File: src/rtl/sort_ctrl_if.sv
// Host stream and drom port bundle for sort_ctrl.
// The slave modport is the controller's view; the master modport is the host/drom side.
interface sort_ctrl_if #(
  parameter int DW  = 4,
  parameter int AW  = 3,
  parameter int SCW = 5
);
  logic           start;
  logic           load_valid;
  logic [DW-1:0]  load_data;
  logic           load_ready;
  logic [DW-1:0]  d0, d1, d2, d3, d4, d5, d6, d7;
  logic           we;
  logic [AW-1:0]  wa;
  logic [DW-1:0]  wd;
  logic           busy;
  logic           done;
  logic [SCW-1:0] swap_cnt;

  modport master (
    output start, load_valid, load_data, d0, d1, d2, d3, d4, d5, d6, d7,
    input  load_ready, we, wa, wd, busy, done, swap_cnt
  );

  modport slave (
    input  start, load_valid, load_data, d0, d1, d2, d3, d4, d5, d6, d7,
    output load_ready, we, wa, wd, busy, done, swap_cnt
  );
endinterface

File: src/rtl/sort_ctrl.sv
// Load-then-bubble-sort sequencer for the 8-entry drom register file.
// Compares one adjacent pair per cycle from drom's parallel outputs; a swap costs two write cycles.
module sort_ctrl #(
  parameter int DW  = 4,
  parameter int AW  = 3,
  parameter int SCW = 5
) (
  input  logic         clk,
  input  logic         rst_n,
  sort_ctrl_if.slave   bus
);
  localparam int DEPTH = 2 ** AW;

  typedef enum logic [2:0] {
    IDLE  = 3'd0,
    LOAD  = 3'd1,
    CMP   = 3'd2,
    SWAP1 = 3'd3,
    SWAP2 = 3'd4,
    DONE  = 3'd5
  } state_t;

  state_t         state;
  logic [AW-1:0]  idx;
  logic           swapped;
  logic [DW-1:0]  tmp;
  logic [SCW-1:0] swap_cnt;

  logic [DW-1:0]  d [8];
  logic [AW-1:0]  idx_p1;
  logic [DW-1:0]  lo_val;
  logic [DW-1:0]  hi_val;
  logic           last_pair;
  logic           last_beat;

  assign d[0] = bus.d0;
  assign d[1] = bus.d1;
  assign d[2] = bus.d2;
  assign d[3] = bus.d3;
  assign d[4] = bus.d4;
  assign d[5] = bus.d5;
  assign d[6] = bus.d6;
  assign d[7] = bus.d7;

  assign idx_p1    = idx + 1'b1;
  assign lo_val    = d[idx];
  assign hi_val    = d[idx_p1];
  assign last_pair = (idx == AW'(DEPTH - 2));
  assign last_beat = (idx == AW'(DEPTH - 1));

  always_ff @(posedge clk or negedge rst_n) begin
    if (!rst_n) begin
      state    <= IDLE;
      idx      <= '0;
      swapped  <= 1'b0;
      tmp      <= '0;
      swap_cnt <= '0;
    end else begin
      case (state)
        IDLE, DONE: begin
          if (bus.start) begin
            state    <= LOAD;
            idx      <= '0;
            swap_cnt <= '0;
          end
        end
        LOAD: begin
          if (bus.load_valid) begin
            if (last_beat) begin
              state   <= CMP;
              idx     <= '0;
              swapped <= 1'b0;
            end else begin
              idx <= idx_p1;
            end
          end
        end
        CMP: begin
          if (lo_val > hi_val) begin
            tmp   <= lo_val;
            state <= SWAP1;
          end else if (!last_pair) begin
            idx <= idx_p1;
          end else if (swapped) begin
            idx     <= '0;
            swapped <= 1'b0;
          end else begin
            state <= DONE;
          end
        end
        SWAP1: state <= SWAP2;
        SWAP2: begin
          state <= CMP;
          if (swap_cnt != '1) swap_cnt <= swap_cnt + 1'b1;
          // A swap on the last pair always forces another pass
          if (last_pair) begin
            idx     <= '0;
            swapped <= 1'b0;
          end else begin
            idx     <= idx_p1;
            swapped <= 1'b1;
          end
        end
        default: state <= IDLE;
      endcase
    end
  end

  always_comb begin
    bus.we = 1'b0;
    bus.wa = '0;
    bus.wd = '0;
    case (state)
      LOAD: begin
        bus.we = bus.load_valid;
        bus.wa = idx;
        bus.wd = bus.load_data;
      end
      SWAP1: begin
        bus.we = 1'b1;
        bus.wa = idx;
        bus.wd = hi_val;
      end
      SWAP2: begin
        bus.we = 1'b1;
        bus.wa = idx_p1;
        bus.wd = tmp;
      end
      default: ;
    endcase
  end

  assign bus.load_ready = (state == LOAD);
  assign bus.busy       = (state == LOAD) || (state == CMP) || (state == SWAP1) || (state == SWAP2);
  assign bus.done       = (state == DONE);
  assign bus.swap_cnt   = swap_cnt;
endmodule

File: src/flat_wrapper.sv
// flat-port wrapper written by rule: the top's interface ports become plain ports
module sort_ctrl_flat 
#(
  parameter int DW  = 4,
  parameter int AW  = 3,
  parameter int SCW = 5
)
  (clk, rst_n, bus_start, bus_load_valid, bus_load_data, bus_d0, bus_d1, bus_d2, bus_d3, bus_d4, bus_d5, bus_d6, bus_d7, bus_load_ready, bus_we, bus_wa, bus_wd, bus_busy, bus_done, bus_swap_cnt);
  sort_ctrl_if #(.DW(DW), .AW(AW), .SCW(SCW)) bus_i ();
  input  logic clk;
  input  logic rst_n;
  input wire logic [$bits(bus_i.start)-1:0] bus_start;
  input wire logic [$bits(bus_i.load_valid)-1:0] bus_load_valid;
  input wire logic [$bits(bus_i.load_data)-1:0] bus_load_data;
  input wire logic [$bits(bus_i.d0)-1:0] bus_d0;
  input wire logic [$bits(bus_i.d1)-1:0] bus_d1;
  input wire logic [$bits(bus_i.d2)-1:0] bus_d2;
  input wire logic [$bits(bus_i.d3)-1:0] bus_d3;
  input wire logic [$bits(bus_i.d4)-1:0] bus_d4;
  input wire logic [$bits(bus_i.d5)-1:0] bus_d5;
  input wire logic [$bits(bus_i.d6)-1:0] bus_d6;
  input wire logic [$bits(bus_i.d7)-1:0] bus_d7;
  output wire logic [$bits(bus_i.load_ready)-1:0] bus_load_ready;
  output wire logic [$bits(bus_i.we)-1:0] bus_we;
  output wire logic [$bits(bus_i.wa)-1:0] bus_wa;
  output wire logic [$bits(bus_i.wd)-1:0] bus_wd;
  output wire logic [$bits(bus_i.busy)-1:0] bus_busy;
  output wire logic [$bits(bus_i.done)-1:0] bus_done;
  output wire logic [$bits(bus_i.swap_cnt)-1:0] bus_swap_cnt;
  assign bus_i.start = bus_start;
  assign bus_i.load_valid = bus_load_valid;
  assign bus_i.load_data = bus_load_data;
  assign bus_i.d0 = bus_d0;
  assign bus_i.d1 = bus_d1;
  assign bus_i.d2 = bus_d2;
  assign bus_i.d3 = bus_d3;
  assign bus_i.d4 = bus_d4;
  assign bus_i.d5 = bus_d5;
  assign bus_i.d6 = bus_d6;
  assign bus_i.d7 = bus_d7;
  assign bus_load_ready = bus_i.load_ready;
  assign bus_we = bus_i.we;
  assign bus_wa = bus_i.wa;
  assign bus_wd = bus_i.wd;
  assign bus_busy = bus_i.busy;
  assign bus_done = bus_i.done;
  assign bus_swap_cnt = bus_i.swap_cnt;
  sort_ctrl #(.DW(DW), .AW(AW), .SCW(SCW)) u_core (.clk(clk), .rst_n(rst_n), .bus(bus_i));
endmodule
File: config.mk
export PLATFORM = asap7
export DESIGN_NAME = sort_ctrl_flat
export DESIGN_NICKNAME = d
export VERILOG_FILES = /design/src/rtl/sort_ctrl_if.sv /design/src/rtl/sort_ctrl.sv /design/src/flat_wrapper.sv
export SDC_FILE = /design/constraint.sdc
export NUM_CORES = 1
export LEC_CHECK = 0
export BUFFER_PORTS_ARGS = -buffer_cell BUFx4_ASAP7_75t_R
export CAP_MARGIN = 20
export CORE_MARGIN = 1.5
export CORE_UTILIZATION = 59
export CORNER = TC
export CTS_CLUSTER_DIAMETER = 50
export CTS_CLUSTER_SIZE = 14
export DETAILED_ROUTE_END_ITERATION = 8
export GPL_TIMING_DRIVEN = 0
export PLACE_DENSITY = 0.87
export SLEW_MARGIN = 10
export SYNTH_ARGS = -nofsm -noshare
export SYNTH_HDL_FRONTEND = slang
export SYNTH_SLANG_ARGS = --single-unit
File: constraint.sdc
# times in ps, capacitances in fF
create_clock -name clk -period 780 [get_ports clk]
set_clock_uncertainty 20 [all_clocks]
set_input_delay 156 -clock clk [delete_from_list [all_inputs] [get_ports clk]]
set_output_delay 156 -clock clk [all_outputs]
set_load 3 [all_outputs]
==> impl_results.md, run 1 <==
- Status: finished clean
- Antenna diodes: 0
- Setup TNS Final: 0 ps
- Tot Pwr: between 0.2 and 0.3 mW
- Largest net degree at the start of global routing: 17
- Sequential share of the synthesized area: 0.206
- Fillers: between 200 and 300
- Post-CTS Hold Buffers: 0
- Worst setup EP type: primary output
- Height of the die: between 10 and 15 µm
- Post-CTS Resized: 0
- Die width: 10.1 µm
- Minimum clock period: 547 ps
- TritonRoute pass-1 iters: 4
- Hold_ws: 45.4 ps
- Port buffer count: 55
- Total GRT Usage: 0.0882
- Non-filler cells in the finished layout: about 390
- CP required: 604 ps
- Design Area, Final: 37.6 µm²
- Netlist Area Pre-Place: 29.5 µm²
- Final ANT Viol Nets: 0
- CTS tree: built
- Core Rows: 25
- Fin crit share: 0.701
- Pwr dens: about 7800 nW/µm²
- Dpl cell area: around 37 µm²
- Max Cap Viol: 0
- Initial core utilization: 0.622
- DRC Markers: 0
- Max Fclk: between 1.5 and 2 GHz
- Post-Syn Instances: 261
- Congestion Overflow GR: 0
- Setup WS pre-CTS: 239 ps
- Setup-failing EPs final: 0
- Synth unique cells: 33
- PnR worst setup slack: 233 ps
- Crit start category: flip-flop
- Clock transition at path regs: 32 ps
- Num CTS Buffers: 3
- Hold violation count in the final report: 0
- WL final: 727 µm
- Worst-path fanout max: 10
- Worst Tran Pin Value: 86.5 ps
- Yosys Warn Count: 1
- Htree depth: 1
- Slew HR: 0.730
- Post-layout util: 0.793
- Post-layout net count: about 380
- CORE AREA: 47.4 µm²
- GPL Wtd Cong: 0.531
- HPWL Detailed: 590 µm
- RSZ-0062 raised after global routing: no
- Full die area: 101 µm²
- CTS root buffer: BUFx2
- Seq cells post-synth: 16
- Worst skew pair latency: ~46 ps
- Vias in the first global route: 2,511
- Syn_area_per_cell: 0.113 µm²
- Clk sinks: 16
- First-pass GRT wire length: 1160 µm
- Max-slew violation count: 0
- Post-CTS setup buffers: 0
- Pleak: 31.7 nW
- Critical path class: reg2out
- Io pins: 56
- DR vias/cell: 7.02
- VDD IR max: roughly 0.0019 V
- Dpl cells: between 300 and 400
- Layout area overhead: 27.6%
- CTS Buffer Depth: 2
- Initial drt markers: 114
- Detail-routed net length per standard cell: 1.89 µm
- WP data arrival: 371 ps
- Share of layout cells above drive strength 1: 0.442
- Hold WC Path Type: reg2reg
- Via Count: 2,701
Yosys cell counts:
| cell | count | area share |
|---|---|---|
| OA21x2 | 10 | 0.035 |
| OR2x2 | 3 | 0.0089 |
| AND3x1 | 9 | 0.027 |
| AO22x1 | 2 | 0.0089 |
| AOI21x1 | 8 | 0.032 |
| NAND3x1 | 1 | 0.0054 |
| INVx1 | 31 | 0.046 |
| TIEHIx1 | 1 | 0.0015 |
| BUFx4f | 1 | 0.0040 |
| BUFx2 | 15 | 0.037 |
| AO211x2 | 4 | 0.032 |
| OAI22x1 | 2 | 0.0099 |
| OR4x1 | 6 | 0.021 |
| DFFASRHQNx1 | 16 | 0.21 |
| NAND2x1 | 26 | 0.077 |
| AO21x1 | 27 | 0.080 |
| AOI211x1 | 2 | 0.012 |
| MAJx2 | 2 | 0.0089 |
| BUFx6f | 2 | 0.0099 |
| AO22x2 | 1 | 0.0049 |
| OA211x2 | 21 | 0.083 |
| OAI21x1 | 9 | 0.036 |
| XNOR2x2 | 3 | 0.016 |
| NOR2x1 | 7 | 0.021 |
| AO221x1 | 2 | 0.0099 |
| BUFx12f | 1 | 0.0089 |
| OA22x2 | 1 | 0.0049 |
| OR3x1 | 15 | 0.045 |
| AND4x1 | 3 | 0.010 |
| OA221x2 | 1 | 0.0079 |
| AO32x1 | 5 | 0.020 |
| AND2x2 | 23 | 0.068 |
| AO21x2 | 1 | 0.0035 |
final timing paths:
kind,from,to,slack (ps),cells after the start
max,u_core.idx[2],bus_wd[3],233,8
min,u_core.bus.swap_cnt[4],u_core.bus.swap_cnt[4],45,1
max reg2reg,u_core.idx[2],u_core.idx[0],366,9
min reg2reg,u_core.bus.swap_cnt[4],u_core.bus.swap_cnt[4],45,1
max in group asynchronous,rst_n,u_core.idx[2],635,1
min in group asynchronous,rst_n,u_core.tmp[3],88,1
flip-flops by register name, indices dropped and copies added, names as in the netlist:
signal	count
u_core.swapped	1
u_core.idx	3
u_core.bus.swap_cnt	5
u_core.state	3
u_core.tmp	4
routing by layer:
metal,wire (µm),up-vias,GRT usage,part of all wire
M1,-,1053,-,-
M2,245,1380,0.192,0.34
M3,364,230,0.182,0.50
M4,86,38,0.0270,0.12
M5,31,0,0.0246,0.043
M6,0,0,0,0
M7,0,-,0,0
final cells by class:
type,instances,area [µm²],area share
Tap cell,50,1.46,0.0388
Timing Repair Buffer,55,5.61,0.149
Tie cell,16,0.700,0.0186
Clock buffer,4,0.394,0.0105
Sequential cell,16,6.07,0.161
Inverter,31,1.36,0.0361
Multi-Input combinational cell,194,20.2,0.538
Buffer,19,1.76,0.0469
cell families after synthesis:
| family | count (synthesis) | synth area share |
|---|---|---|
| XOR/XNOR | 3 | 0.0163 |
| flip-flops | 16 | 0.206 |
| other | 1 | 0.00148 |
| AND/OR/NAND/NOR | 93 | 0.283 |
| adder cells (fa/ha/maj) | 2 | 0.00891 |
| AO/OA/AOI/OAI | 96 | 0.379 |
| buffers and inverters | 50 | 0.106 |
where the power goes:
group,internal (mW),switching (mW),total [mW]
clock,0.00825,0.00843,0.0167
combinational,0.115,0.120,0.235
sequential,0.0334,0.00710,0.0405
cell usage in the layout, fill, tap and decap left out, types with 8 or more instances in the layout:
cell type	instances
DFFASRHQNx1	16
AOI21x1	8
NAND2x1	26
OAI21x1	9
TIEHIx1	16
OR3x1	15
AND2x2	23
BUFx2	18
AND3x1	9
AO21x1	27
BUFx4	55
OA211x2	21
INVx1	31
OA21x2	10
critical path, stage by stage (launching register included):
cell,delay (ps)
DFFASRHQNx1,80
INVx1,54
XNOR2x2,55
OR3x1,29
OA21x2,25
NOR2x1,13
AO21x1,16
AO32x1,24
BUFx4,27
Note: power is estimated with default switching activity, not from simulation.
==> run 2: changes to the inputs <==
CORE_UTILIZATION = 55   (was 59)
PLACE_DENSITY = 0.82   (was 0.87)
clock period = 560 ps   (was 780 ps; I/O delays follow)
==> impl_results.md, run 2 (synthesis results as in run 1) <==
- DRC Markers: 0 (unchanged)
- Max Cap Viol: 0 (unchanged)
- Max Fclk: 1.96 GHz
- Core Rows: 26 (+4.0%)
- Post-CTS Hold Buffers: 0 (unchanged)
- CTS Buffer Depth: 2 (unchanged)
- Die width: 10.3 µm (+2.5%)
- Io pins: 56 (unchanged)
- Setup TNS Final: 0 ps (unchanged)
- Initial core utilization: 0.576 (-0.0461)
- Biggest register: u_core.bus.swap_cnt
- Slew HR: 0.713 (-0.0171)
- CORE AREA: 51.2 µm² (+8.0%)
- Total GRT Usage: 0.0865 (-0.00174)
- Minimum clock period: 511 ps
- Post-layout net count: 376 (unchanged)
- Status: finished clean
- Htree depth: 1 (unchanged)
- CTS root buffer: BUFx2
- Crit-path max cell delay: 82 ps (+2 ps)
- CTS tree: built
- Fillers: 313 (+13%)
- Layout area overhead: 27.8%
- Antenna diodes: 0 (unchanged)
- Full die area: 106 µm² (+5.1%)
- WP data arrival: 379 ps (+8 ps)
- Slowest-stage cell, CP: DFFASRHQNx1
- CP required: 428 ps (-176 ps)
- Detail-routed net length per standard cell: 1.98 µm (+4.8%)
- Post-layout util: 0.736 (-0.0576)
- Commonest non-fill, non-tap cell in the layout: BUFx4
- Hold WC Path Type: in2async
- Worst-path fanout max: 10 (unchanged)
- Worst skew pair latency: 45 ps (about the same)
- Crit start category: flip-flop
- Clock transition at path regs: 31 ps (about the same)
- Share of layout cells above drive strength 1: 0.442 (unchanged)
- Post-CTS Resized: 0 (unchanged)
- Critical path class: reg2out
- WL final: 766 µm (+5.4%)
- Final ANT Viol Nets: 0 (unchanged)
- Congestion Overflow GR: 0 (unchanged)
- Pleak: 31.7 nW (unchanged)
- Setup-failing EPs final: 0 (unchanged)
- Regs by FF count: u_core.bus.swap_cnt: 5 flops, u_core.tmp: 4 flops
- GPL Wtd Cong: 0.553 (+4.0%)
- Height of the die: 10.3 µm (+2.5%)
- Dpl cells: 383 (+0.52%)
- Commonest non-fill, non-tap cells in the layout: BUFx4 (55), INVx1 (31), AO21x1 (27)
- VDD IR max: 0.00244 V (+29%)
- Clk sinks: 16 (unchanged)
- HPWL Detailed: 614 µm (+4.0%)
- CP Cell Sequence: INVx1 > XNOR2x2 > OR3x1 > OA21x2 > NOR2x1 > AO21x1 > AO32x1 > BUFx4
- Num CTS Buffers: 3 (unchanged)
- Max-slew violation count: 0 (unchanged)
- Non-filler cells in the finished layout: 387 (+0.52%)
- First-pass GRT wire length: 1230 µm (+5.5%)
- Worst path top cell family by delay: buffers and inverters
- Hold violation count in the final report: 0 (unchanged)
- WP buf/inv: 2 (unchanged)
- Worst setup EP type: primary output
- Pwr dens: 10,900 nW/µm² (+40%)
- Initial drt markers: 38 (-67%)
- Via Count: 2,784 (+3.1%)
- Post-CTS setup buffers: 0 (unchanged)
- DR vias/cell: 7.19 (+2.5%)
- Port buffer count: 55 (unchanged)
- TritonRoute pass-1 iters: 4 (unchanged)
- Largest net degree at the start of global routing: 17 (unchanged)
- RSZ-0062 raised after global routing: no
- Max reg flops: 5 (unchanged)
- Worst Tran Pin Value: 92.0 ps (+5.47 ps)
- Vias in the first global route: 2,578 (+2.7%)
- Fin crit share: 0.912
==> run 2: cell counts in the layout (fill, tap and decap cells not counted) <==
No cell type changed its count.
==> run 2: worst paths after layout <==
| check | from | end | slack [ps] | cells after the start |
|---|---|---|---|---|
| worst max-delay path | u_core.idx[2] | bus_wd[3] | 49 | 8 |
| worst min-delay path | rst_n | u_core.state[1] | 44 | 1 |
| worst max register to register | u_core.idx[2] | u_core.idx[0] | 133 | 9 |
| worst min register to register | u_core.bus.swap_cnt[2] | u_core.bus.swap_cnt[2] | 47 | 1 |
| max in group asynchronous | rst_n | u_core.idx[0] | 457 | 1 |
| min in group clk | u_core.bus.swap_cnt[2] | u_core.bus.swap_cnt[2] | 47 | 1 |
==> run 2: area by class of cell <==
cell class	count	area [µm²]	area share
buffer	19	1.76	0.0469
clock buffer	4	0.394	0.0105
inverter	31	1.36	0.0360
multi-input combinational	194	20.2	0.538
sequential	16	6.07	0.161
tap	52	1.52	0.0403
tie	16	0.700	0.0186
timing repair buffer	55	5.61	0.149
==> run 2: routing by layer <==
| layer | wire [µm] | GRT usage | share of wire | up-vias |
|---|---|---|---|---|
| M1 | - | - | - | 1053 |
| M2 | 261 | 0.196 | 0.34 | 1451 |
| M3 | 376 | 0.169 | 0.49 | 238 |
| M4 | 92 | 0.0257 | 0.12 | 42 |
| M5 | 35 | 0.0262 | 0.046 | 0 |
| M6 | 0 | 0 | 0 | 0 |
| M7 | 0 | 0 | 0 | - |
==> run 2: worst reg2reg max path, stage by stage (launching register included) <==
cell and delay, ps:
DFFASRHQNx1 82, INVx1 56, XNOR2x2 59, OR3x1 36, AND4x1 22, OA211x2 40
AO211x2 31, BUFx6f 26, OA21x2 26, AO21x2 25
==> run 2: stage by stage <==
step | total power [mW] | area, µm² | hold WS, ps | setup slack, ps
after CTS | 0.407 | 37.6 | 44.6 | 54.9
after global placement | 0.382 | 37.3 | 44.8 | 111
final | 0.409 | 37.6 | 44.4 | 49.3
after detailed placement | 0.384 | 37.3 | 46.2 | 110
after global routing | 0.424 | 37.6 | 42.9 | 43.0
after floorplan | 0.323 | 30.1 | 40.6 | 153
==> run 2: power by group <==
group          switching [mW]  total (mW)  internal [mW]
clock network          0.0114      0.0229         0.0115
logic                   0.170       0.330          0.160
registers             0.00998      0.0565         0.0466
